### config.mk
export PLATFORM = asap7
export DESIGN_NAME = md_pad_encoder_mp
export DESIGN_NICKNAME = d
export VERILOG_FILES = /design/src/rtl/md_pad_encoder_mp.sv
export SDC_FILE = /design/constraint.sdc
export NUM_CORES = 1
export LEC_CHECK = 0
export CELL_PAD_IN_SITES_DETAIL_PLACEMENT = 2
export CELL_PAD_IN_SITES_GLOBAL_PLACEMENT = 2
export CORE_MARGIN = 3
export CORE_UTILIZATION = 25
export CORNER = BC
export DETAILED_ROUTE_END_ITERATION = 8
export DONT_BUFFER_PORTS = 1
export PLACE_DENSITY = 0.63
export SYNTH_ARGS = -nofsm -noshare
export SYNTH_HDL_FRONTEND = slang
export SYNTH_SLANG_ARGS = --single-unit
### constraint.sdc
# times in ps, capacitances in fF
create_clock -name clk -period 290 [get_ports clk]
set_input_delay 14.5 -clock clk [delete_from_list [all_inputs] [get_ports clk]]
set_output_delay 14.5 -clock clk [all_outputs]
set_load 5 [all_outputs]
### src/rtl/md_pad_encoder_mp.sv
// md_pad_encoder_mp: multi-port Mega Drive/Genesis 3/6-button pad encoder
// Ports:
//   clk, rst  - system clock, asynchronous active-high reset
//   sel       - per-port select (TH, DB9 pin 7) from console, bit n = port n
//   btn       - active-low buttons, slice n = {md,z,y,x,st,c,b,a,rg,lf,dw,up}
//   mode6     - per-port 1 = 6-button behaviour, 0 = 3-button
//   pins      - registered DB9 data, slice n = {p9,p6,p4,p3,p2,p1}
//   seq_cnt   - per-port select falling-edge count (debug visibility)
module md_pad_encoder_mp #(
  parameter int CHANNELS = 2,
  parameter int CLK_FREQ = 20000000,
  parameter int TIMEOUT_US = 1500,
  parameter int SYNC_STAGES = 2
) (
  input  logic                   clk,
  input  logic                   rst,
  input  logic [CHANNELS-1:0]    sel,
  input  logic [12*CHANNELS-1:0] btn,
  input  logic [CHANNELS-1:0]    mode6,
  output logic [6*CHANNELS-1:0]  pins,
  output logic [3*CHANNELS-1:0]  seq_cnt
);
  localparam int TIMEOUT_CYC = (CLK_FREQ / 1000000) * TIMEOUT_US;
  localparam int TW = $clog2(TIMEOUT_CYC + 1);
  localparam logic [TW-1:0] T_LOAD = TW'(TIMEOUT_CYC);
  for (genvar n = 0; n < CHANNELS; n++) begin : g_ch
    logic [SYNC_STAGES-1:0] sync;
    logic                   s, s_d, edg, fall, timeout;
    logic [TW-1:0]          timer;
    logic [2:0]             cnt;
    logic [11:0]            b;
    logic [5:0]             dec, pins_q;
    assign s       = sync[SYNC_STAGES-1];
    assign edg     = s ^ s_d;
    assign fall    = s_d & ~s;
    // An edge always takes priority over an expiring timer
    assign timeout = (timer == '0) & ~edg;
    assign b       = btn[12*n +: 12];
    // Extended 6-button phases only exist for counts 3 and 4; beyond that the pad
    // falls back to the plain 3-button patterns
    always_comb begin
      dec = (mode6[n] && cnt == 3'd3) ? (s ? {2'b11, b[11], b[8], b[9], b[10]} : {b[7], b[4], 4'b0000}) :
            (mode6[n] && cnt == 3'd4 && !s) ? {b[7], b[4], 4'b1111} :
            s ? {b[6], b[5], b[3], b[2], b[1], b[0]} : {b[7], b[4], 2'b00, b[1], b[0]};
    end
    always_ff @(posedge clk or posedge rst) begin
      if (rst) begin
        sync   <= '1;
        s_d    <= 1'b1;
        timer  <= T_LOAD;
        cnt    <= '0;
        pins_q <= '1;
      end else begin
        sync   <= {sync[SYNC_STAGES-2:0], sel[n]};
        s_d    <= s;
        timer  <= (edg || timer == '0) ? T_LOAD : timer - TW'(1);
        cnt    <= fall ? ((cnt == 3'd7) ? cnt : cnt + 3'd1) : (timeout ? 3'd0 : cnt);
        pins_q <= dec;
      end
    end
    assign pins[6*n +: 6]    = pins_q;
    assign seq_cnt[3*n +: 3] = cnt;
  end
endmodule

==> Yosys cells after proc, flatten, opt, wreduce, memory -nomap -nowiden <==
Index checks and enable logic that the tools add are counted.
{ "word_totals": {"in_bits": 30, "regBits": 54, "out_inout_bits": 18, "word_cells": 64} }
{ "classes": {"reduce_logical": 16, "n_bitwise": 10, "eq_ne": 8, "addsub": 4, "muxes": 16} }
{ "ops": {"columns": ["op", "count"], "rows": [
  ["6-bit 2-to-1 mux", 8],
  ["15-bit zero test", 2],
  ["15-bit 2-to-1 mux", 2],
  ["15-bit by 1-bit subtractor with 15-bit output (second input constant)", 2],
  ["3-bit 2-to-1 mux", 6],
  ["3-bit equality test (second input constant)", 4],
  ["3-bit by 1-bit adder with 3-bit output (second input constant)", 2],
  ["3-bit by 2-bit equality test with 1-bit output (second input constant)", 2],
  ["1-bit logical AND", 6],
  ["1-bit AND", 4],
  ["2-bit != test (second input constant)", 2],
  ["1-bit NOT", 4],
  ["2-bit AND reduction", 2],
  ["2-bit nonzero test", 2],
  ["1-bit zero test", 2],
  ["1-bit logical OR", 2],
  ["1-bit XOR", 2]
]} }

==> Logic depth before layout (Yosys ltp) <==
Gate-level depths: netlist (run 1).
{ "depth": {"word_depth": 5, "mapped_depth": 7, "mapped_depth_nobuf": 4} }

==> Worst setup path before layout (run 1) <==
OpenSTA, ideal clock, no wires.
{ "synth_path": {"path_type": "register to register", "start": "register g_ch[0].timer[0]", "end": "register g_ch[0].timer[4]", "setup_ps": 15.0, "arrival_time_ps": 160.4, "path_slack_ps": 114.6, "synth_period_minus_slack_ps": 175.4, "required_time_ps": 275.0, "stages_incl_launch_ff": 6, "path_buffers": 1, "cell_sequence": "DFFASRHQNx1 -> AND5x2 -> AND3x1 -> AOI21x1 -> BUFx4f -> NAND2x1"} }
{ "synth_between": {"elab_chain_len": 3, "word_cells_on_any_way": 4, "cone_classes": "1 x add/sub; 1 x mux; 2 x reduce/logical"} }
{ "synth_rtl": {"columns": ["item", "line", "source"], "rows": [
  ["start: declaration", "29", "logic [TW-1:0] timer;"],
  ["start signal: assignment", "56", "timer <= (edg || timer == '0) ? T_LOAD : timer - TW'(1);"],
  ["parallel branches: the longest is 2 deep, another holds 15-bit by 1-bit subtractor with 15-bit output", null, null],
  ["15-bit 2-to-1 mux (*)", "56", null]
]} }
Mark *: on every way between the ends.
A chain may end at the register's enable or synchronous reset.

==> Final worst setup path (run 1) <==
{ "layout_path": {"start": "register g_ch[1].timer[0]", "end": "register g_ch[1].timer[10]"} }
{ "layout_between": {"elab_chain_len": 3, "word_cells_on_any_way": 4, "cone_classes": "1 x add/sub; 1 x mux; 2 x reduce/logical"} }
{ "layout_rtl": {"columns": ["item", "line"], "rows": [
  ["start: declaration", "29"],
  ["start signal: assignment", "56"],
  ["parallel branches: the longest is 2 deep, another holds 15-bit by 1-bit subtractor with 15-bit output", null],
  ["15-bit 2-to-1 mux (*)", "56"]
]} }
Marks and branches as above.

==> run metrics, run 1 <==
fraction of layout cells with a size suffix above 1 35.8%; Die W 18.6 µm; Post-CTS Setup Bufs 0; Initial Util 26.0%; Final period util 71.2%; area of the core 153 µm²; actual slew at the worst max-slew pin 94.9 ps; fmax 4850 MHz; H-tree depth 2; Syn. warnings 1; Die H 18.6 µm; Syn Inst Count 247; All-Layer GR Usage 3.27%; outcome completed; CTS tree built; maximum number of pins on one net before global-route repair 29; # DRC 0; Distinct cells, synth 29; sw frac 35.2%; Std-Cell Rows 45; Synth Cell Area 39.8 µm²; DP Worst Slack 85.6 ps; detail-routed via count per cell 5.90; crit-path max FO 11; Leakage 23.9 nW; number of routed nets with antenna violations 0; Crit Path Category reg -> reg; Worst Setup Slack, final 83.6 ps; VDD IR max 2580 µV; vias in the first global route 2,622; crit path DAT 238 ps; Synth Register Bits 54; Power Internal 460 µW; Post-Layout Cell Count 448; Die Area 347 µm²; io pins 48; number of diodes 0; final setup violation count 0; final setup TNS 0 ps; Longest Clk Path Bufs 2; ys flop type DFFASRHQNx1; wire length of the first global-routing pass 1420 µm; Syn Area/Cell 0.161 µm²; drt first pass iters 4; Async SR Flop Fraction 100%; number of gates resized after CTS 0; Logic pwr share 30.8%; worst skew pair latency 45 ps; sequential share of power 45.1%; CTS Buf Count 5; dpl cells 383; Root Buffer BUFx4; Hold Path Class in -> reg; Final Hold Viols 0; detailed-route via count 2,642; CP startpoint kind flop; sequential share of the synthesized area 51.4%; WL/cell 2.02 µm; RSZ-0062 raised after global routing false; Final Critical Period 206 ps; CP Capture Type flop; nets 387; Switch Pwr 250 µW; GR Overflow Total 0; Critical Path RT 321 ps; Reg clk slew, reported paths 21 ps; # Max-Cap Violations 0; Clk pwr share 24.1%; Final HPWL DP 638 µm; clk sinks 54; Iter 0 DRT Violations 98; WL final 906 µm; worst hold path stage count 3; Area growth, synth to finish 23.2%; final hold slack 4.96 ps; FILL cells 843; Rel. slew slack 70.4%; Clock Skew 2.67 ps; port bufs 0; routability cong. 0.523; Power per Cell Area 14,500 nW/µm²; cell count of the worst reg-to-reg path 4; final slew viol count 0
repair_timing:
action | in CTS | in global routing
setup endpoints to repair | 0 | 0
hold endpoints to repair | 40 | 0
hold buffers | 57 | 0
per-layer routing:
metal | routed length (µm) | track usage [%]
M5 | 48 | 1.41
M3 | 441 | 6.34
M2 | 308 | 5.90
M6 | 0 | 0
M4 | 107 | 2.47
M7 | 0 | 0
power groups by stage:
stage / registers (mW) / logic, mW / clock network, mW
after global routing: 0.325 / 0.230 / 0.185
after floorplan: 0.316 / 0.189 / 0
after global placement: 0.327 / 0.193 / 0
final: 0.320 / 0.218 / 0.171
after CTS: 0.321 / 0.219 / 0.176
after detailed placement: 0.327 / 0.194 / 0
synthesized netlist by cell type, types with 10 or more instances:
cell type    instances  area, µm²
AND2x2              13       1.14
XNOR2x2             11       1.76
DFFASRHQNx1         54       20.5
NAND2x1             12       1.05
OA21x2              13       1.33
AND3x1              17       1.49
AND4x1              14       1.43
XOR2x2              10       1.60
AO21x1              19       1.66
OR3x1               10      0.875
INVx1               27       1.18
per-stage QoR:
step	utilization [%]	total power [mW]	instance area, µm²
2_1_floorplan	-	0.506	42.1
3_3_place_gp	28.7	0.520	43.9
3_5_place_dp	28.7	0.522	43.9
4_1_cts	32.1	0.715	49.0
5_1_grt	32.1	0.739	49.0
6_report	32.1	0.710	49.0
worst paths after layout:
path / from / end / slack (ps)
setup / recovery: g_ch[1].timer[0] / g_ch[1].timer[10] / 84
hold / removal: mode6[0] / g_ch[0].pins_q[2] / 5
setup reg to reg: g_ch[1].timer[0] / g_ch[1].timer[10] / 84
hold reg to reg: g_ch[0].sync[0] / g_ch[0].sync[1] / 32
max in group asynchronous: rst / g_ch[1].timer[10] / 211
min in group asynchronous: rst / g_ch[0].pins_q[1] / 7
sequential cells by signal, summed over array words and instances (netlist names):
| register | count |
|---|---|
| g_ch.s_d | 2 |
| g_ch.sync | 4 |
| g_ch.pins_q | 12 |
| g_ch.timer | 30 |
| g_ch.cnt | 6 |
cell type report:
type	count	area, µm²	share of cell area, %
Tap cell	90	2.62	5.35
Sequential cell	54	20.5	41.8
Multi-Input combinational cell	157	17.1	34.8
Inverter	27	1.20	2.44
Timing Repair Buffer	58	4.30	8.77
Tie cell	54	2.36	4.82
Clock buffer	8	0.991	2.02
cells in the final DEF (no fill, tap or decap):
cell type and count:
OA211x2 3, AO32x1 2, BUFx2 58, AOI21x1 6, AND4x1 14, AND2x4 2
AND2x2 13, INVx1 26, AND3x1 17, XNOR2x2 11, TIEHIx1 54, NAND2x1 12
AND5x1 6, BUFx8 1, OA21x2 13, NOR2x1 6, OR2x2 3, INVx2 1
AOI211x1 1, NOR2x2 1, XOR2x2 10, BUFx4 5, OAI21x1 2, BUFx12 1
BUFx6f 1, DFFASRHQNx1 54, AO21x1 19, AND5x2 2, OR4x1 1, NAND2x2 3
OR3x1 10
critical path: stages, from the launching register on:
cell and delay (ps):
DFFASRHQNx1 60, AND4x1 34, AND4x1 44, NOR2x2 35, NAND2x2 16
kinds of logic after synthesis:
logic type             after synthesis  share of synthesized area [%]
other                                1                          0.110
XOR/XNOR                            21                           8.46
flip-flops                          54                           51.4
AND/OR/NAND/NOR                     90                           22.7
buffers and inverters               35                           5.57
AO/OA/AOI/OAI                       46                           11.8
No activity file was read; power rests on OpenSTA's default activity.
==> inputs of run 2 (changes only) <==
==> constraint.sdc (replaced) <==
# times in ps, capacitances in fF
create_clock -name clk -period 195 [get_ports clk]
set_input_delay 9.75 -clock clk [delete_from_list [all_inputs] [get_ports clk]]
set_output_delay 9.75 -clock clk [all_outputs]
set_load 5 [all_outputs]
==> run 2 against run 1 <==
Effect of this change:
- via count grew 3.7%
- design area is 3.6% higher
- critical path depth stayed put
- hold slack lost 2.3 ps
- sequential power up 46%
- critical path type unchanged
- power up 54%
- first-iteration DRC count decreased by 45%
- fmax up 8.9%
- die area stayed put
- non-clock buffer count rose by 22
- global-route usage rose by 0.16 points
==> run metrics, run 2 (synthesis results as in run 1) <==
FF-to-FF End g_ch[1].timer[8]; Final Hold Viols 0; R2R Path Start g_ch[1].timer[0]; Std-Cell Rows 45; maximum number of pins on one net before global-route repair 46; DP Worst Slack 13.1 ps; number of diodes 0; fmax 5280 MHz; Die W 18.6 µm; Power per Cell Area 21,500 nW/µm²; Hold Path Class in -> reg; Leakage 25.6 nW; WL final 964 µm; CTS Buf Count 5; Rel. slew slack 75.2%; vias in the first global route 2,790; All-Layer GR Usage 3.43%; clk sinks 54; Critical Path RT 227 ps; Die Area 347 µm²; Final HPWL DP 668 µm; Final period util 97.2%; CP peak stage delay 62 ps; Initial Util 26.0%; Worst Setup Slack, final 5.44 ps; cell count of the worst reg-to-reg path 4; Worst Setup EP g_ch[1].timer[8]; final setup TNS 0 ps; most frequent CP cell AND4x1; io pins 48; total power 1.09 mW; Longest Clk Path Bufs 2; Clock Skew 3.10 ps; Final Critical Period 190 ps; Crit Path Category reg -> reg; number of gates resized after CTS 0; final slew viol count 0; detail-routed via count per cell 5.84; commonest cells after routing, fill and taps aside BUFx2 (66), DFFASRHQNx1 (54), TIEHIx1 (54); CP Capture Type flop; critical-path cell list AND4x1 -> AND4x1 -> NOR2x2 -> NAND2x2; crit-path max FO 11; CP startpoint kind flop; GR Overflow Total 0; biggest regs g_ch.timer (30), g_ch.pins_q (12), g_ch.cnt (6); actual slew at the worst max-slew pin 79.4 ps; # DRC 0; Levels on crit path 4; Root Buffer BUFx4; Reg clk slew, reported paths 22 ps; crit path DAT 221 ps; area of the core 153 µm²; detailed-route via count 2,741; wire length of the first global-routing pass 1490 µm; final hold slack 2.63 ps; CP startpoint g_ch[1].timer[0]; Biggest register g_ch.timer; worst skew pair latency 45 ps; WL/cell 2.06 µm; fraction of layout cells with a size suffix above 1 39.3%; final setup violation count 0; RSZ-0062 raised after global routing false; number of flip-flops in the largest register 30; Area growth, synth to finish 27.6%; VDD IR max 4600 µV; H-tree depth 2; nets 409; Die H 18.6 µm; CTS tree built; worst path bufs/invs 0; # Max-Cap Violations 0; drt first pass iters 4; outcome completed; Iter 0 DRT Violations 54; FF-to-FF setup slack 5 ps; most common cell after layout, fill and taps aside BUFx2; dpl cells 396; crit path max-delay cell type DFFASRHQNx1; port bufs 0; Crit path max-delay family simple AND/OR/NAND/NOR gates; routability cong. 0.527; Post-Layout Cell Count 469; number of routed nets with antenna violations 0
## run 2: changes by cell type in the layout (fill, tap and decap cells not counted)
cell	delta
BUFx2	+8
BUFx12	+1
BUFx3	+13
BUFx8	-1
## run 2: cell type report
cell class	count	area [µm²]
Sequential cell	54	20.5
Clock buffer	7	0.977
Timing Repair Buffer	80	6.09
Fill cell	875	102
Tap cell	90	2.62
Multi-Input combinational cell	157	17.1
Inverter	27	1.20
Tie cell	54	2.36
## run 2: tightest hold or removal path: cells and delay by family
family | cells | cell delay [ps]
compound gates | 2 | 26
buf+inv | 2 | 25
## run 2: timing repair
item,in CTS,in global routing
endpoints found under the hold margin,56,0
hold buffers,66,0
setup buffers,0,0
## run 2: worst min-delay path by stage
stage / cells past startpoint / startpoint / to
after floorplan: 0 / sel[0] / g_ch[0].sync[0]
after global placement: 0 / sel[0] / g_ch[0].sync[0]
after detailed placement: 0 / sel[1] / g_ch[1].sync[0]
after CTS: 4 / btn[5] / g_ch[0].pins_q[4]
after global routing: 4 / btn[5] / g_ch[0].pins_q[4]
final: 4 / btn[6] / g_ch[0].pins_q[5]
## run 2: routing by layer
metal	wire [µm]	vias up	track usage, %
M4	96	42	2.15
M1	-	1048	-
M2	319	1561	5.77
M5	63	0	1.59
M7	0	-	0
M6	0	0	0
M3	484	90	7.25
## run 2: through the flow
step / area, µm² / utilization (%)
floorplan: 42.1 / -
global placement: 45.0 / 29.4
detailed placement: 45.0 / 29.4
CTS: 50.8 / 33.2
global route: 50.8 / 33.2
finish: 50.8 / 33.2
## run 2: power by group
part,internal (mW),switching [mW],total [mW]
sequential,0.407,0.0617,0.468
combinational,0.172,0.189,0.361
clock,0.131,0.132,0.263
==> inputs of run 3 (changes only) <==
--- a/config.mk
+++ b/config.mk
@@ -13,6 +13,7 @@
 export DETAILED_ROUTE_END_ITERATION = 8
 export DONT_BUFFER_PORTS = 1
 export PLACE_DENSITY = 0.63
+export RECOVER_POWER = 25
 export SYNTH_ARGS = -nofsm -noshare
 export SYNTH_HDL_FRONTEND = slang
 export SYNTH_SLANG_ARGS = --single-unit
==> run 3 against run 2 <==
Effect of this change:
- sequential cell count unchanged
- setup slack about the same
- global-route usage unchanged
- clock skew about the same
- hold slack about the same
- clock power is essentially flat
- non-clock buffer count unchanged
- critical path type unchanged
==> run metrics, run 3 (synthesis results as in run 1) <==
outcome completed; CP peak stage delay 62 ps; Crit path max-delay family simple AND/OR/NAND/NOR gates; clk sinks 54; crit path max-delay cell type DFFASRHQNx1; Crit Path Category reg -> reg; wire length of the first global-routing pass 1490 µm; worst skew pair latency 45 ps; placed standard-cell area 45.0 µm²; Final period util 97.2%; sw frac 35.0%; Area growth, synth to finish 27.4%; Root Buffer BUFx4; fmax 5280 MHz; Longest Clk Path Bufs 2; Levels on crit path 4; number of flip-flops in the largest register 30; RSZ-0062 raised after global routing false; H-tree depth 2; CTS tree built; Rel. slew slack 42.5%; VDD IR max 4600 µV; Hold Path Class in -> reg; fraction of layout cells with a size suffix above 1 39.1%; vias in the first global route 2,790; final slew viol count 0; nets 409; actual slew at the worst max-slew pin 184 ps; Worst Setup Slack, final 5.43 ps; cell count of the worst reg-to-reg path 4; io pins 48; # DRC 0; DP Worst Slack 13.1 ps; Reg clk slew, reported paths 22 ps; Layout Utilization 33.2%; commonest cells after routing, fill and taps aside BUFx2 (67), DFFASRHQNx1 (54), TIEHIx1 (54); Switch Pwr 382 µW; Post-CTS Setup Bufs 0; Logic pwr share 33.0%; Initial Util 26.0%; final setup violation count 0; area of the core 153 µm²; cts hold-fix bufs 66; CP Capture Type flop; Post-Layout Cell Count 469; WL final 965 µm; Power per Cell Area 21,500 nW/µm²; WL/cell 2.06 µm; Biggest register g_ch.timer; Routed M2 length 321 µm; total power 1.09 mW; Final Hold Viols 0; sequential share of power 42.9%; Die H 18.6 µm; Leakage 25.5 nW; detail-routed via count per cell 5.85; # Max-Cap Violations 0; number of gates resized after CTS 0; worst path bufs/invs 0; Power Internal 709 µW; detailed-route via count 2,745; GR Overflow Total 0; number of routed nets with antenna violations 0; port bufs 0; biggest regs g_ch.timer (30), g_ch.pins_q (12), g_ch.cnt (6); final instance area 50.7 µm²; Iter 0 DRT Violations 54; DR WL M3 485 µm; Critical Path RT 227 ps; M4 WL 94 µm; drt first pass iters 4; dpl cells 396; Std-Cell Rows 45; CP startpoint kind flop; number of diodes 0; critical-path cell list AND4x1 -> AND4x1 -> NOR2x2 -> NAND2x2; Die Area 347 µm²; CTS Buf Count 5; Clock Skew 3.10 ps; Die W 18.6 µm; most frequent CP cell AND4x1; Final HPWL DP 668 µm; final setup TNS 0 ps; Clk pwr share 24.1%; Final Critical Period 190 ps; routability cong. 0.527; crit-path max FO 11; crit path DAT 221 ps; maximum number of pins on one net before global-route repair 46; final hold slack 2.63 ps; All-Layer GR Usage 3.43%; worst hold path stage count 4; most common cell after layout, fill and taps aside BUFx2
## run 3: cell types whose count changed in the layout (fill, tap and decap cells not counted)
cell    change
BUFx2       +1
BUFx6f      -1
INVx1       +1
INVx2       -1
## run 3: power by group through the flow
stage / clock, mW / sequential, mW / combinational, mW
after detailed placement: 0 / 0.478 / 0.319
after global routing: 0.281 / 0.473 / 0.378
after floorplan: 0 / 0.471 / 0.282
after global placement: 0 / 0.478 / 0.318
after CTS: 0.269 / 0.469 / 0.361
final: 0.263 / 0.468 / 0.360
## run 3: path summary, 6_finish.rpt
path | end | from | slack [ps]
worst max-delay path | g_ch[1].timer[8] | g_ch[1].timer[0] | 5
worst min-delay path | g_ch[0].pins_q[5] | btn[6] | 3
worst max register to register | g_ch[1].timer[8] | g_ch[1].timer[0] | 5
worst min register to register | g_ch[0].sync[1] | g_ch[0].sync[0] | 32
max in group asynchronous | g_ch[1].pins_q[1] | rst | 80
min in group asynchronous | g_ch[1].cnt[2] | rst | 8
## run 3: worst reg2reg max path, stage delays in order (launching register included)
cell and delay [ps]:
DFFASRHQNx1 62, AND4x1 36, AND4x1 32, NOR2x2 26, NAND2x2 20
## run 3: routing by layer
| layer | GRT usage [%] | part of all wire [%] | vias to the layer above |
|---|---|---|---|
| M5 | 1.59 | 6.5 | 0 |
| M4 | 2.15 | 9.7 | 42 |
| M7 | 0 | 0 | - |
| M2 | 5.77 | 33 | 1567 |
| M3 | 7.25 | 50 | 88 |
| M1 | - | - | 1048 |
| M6 | 0 | 0 | 0 |
## run 3: final cells by class
type	count	area (µm²)
clock buffers	7	0.977
fillers	876	102
inverters	27	1.18
multi-input cells	157	17.1
flip-flops and latches	54	20.5
well taps	90	2.62
tie cells	54	2.36
repair buffers	80	6.02
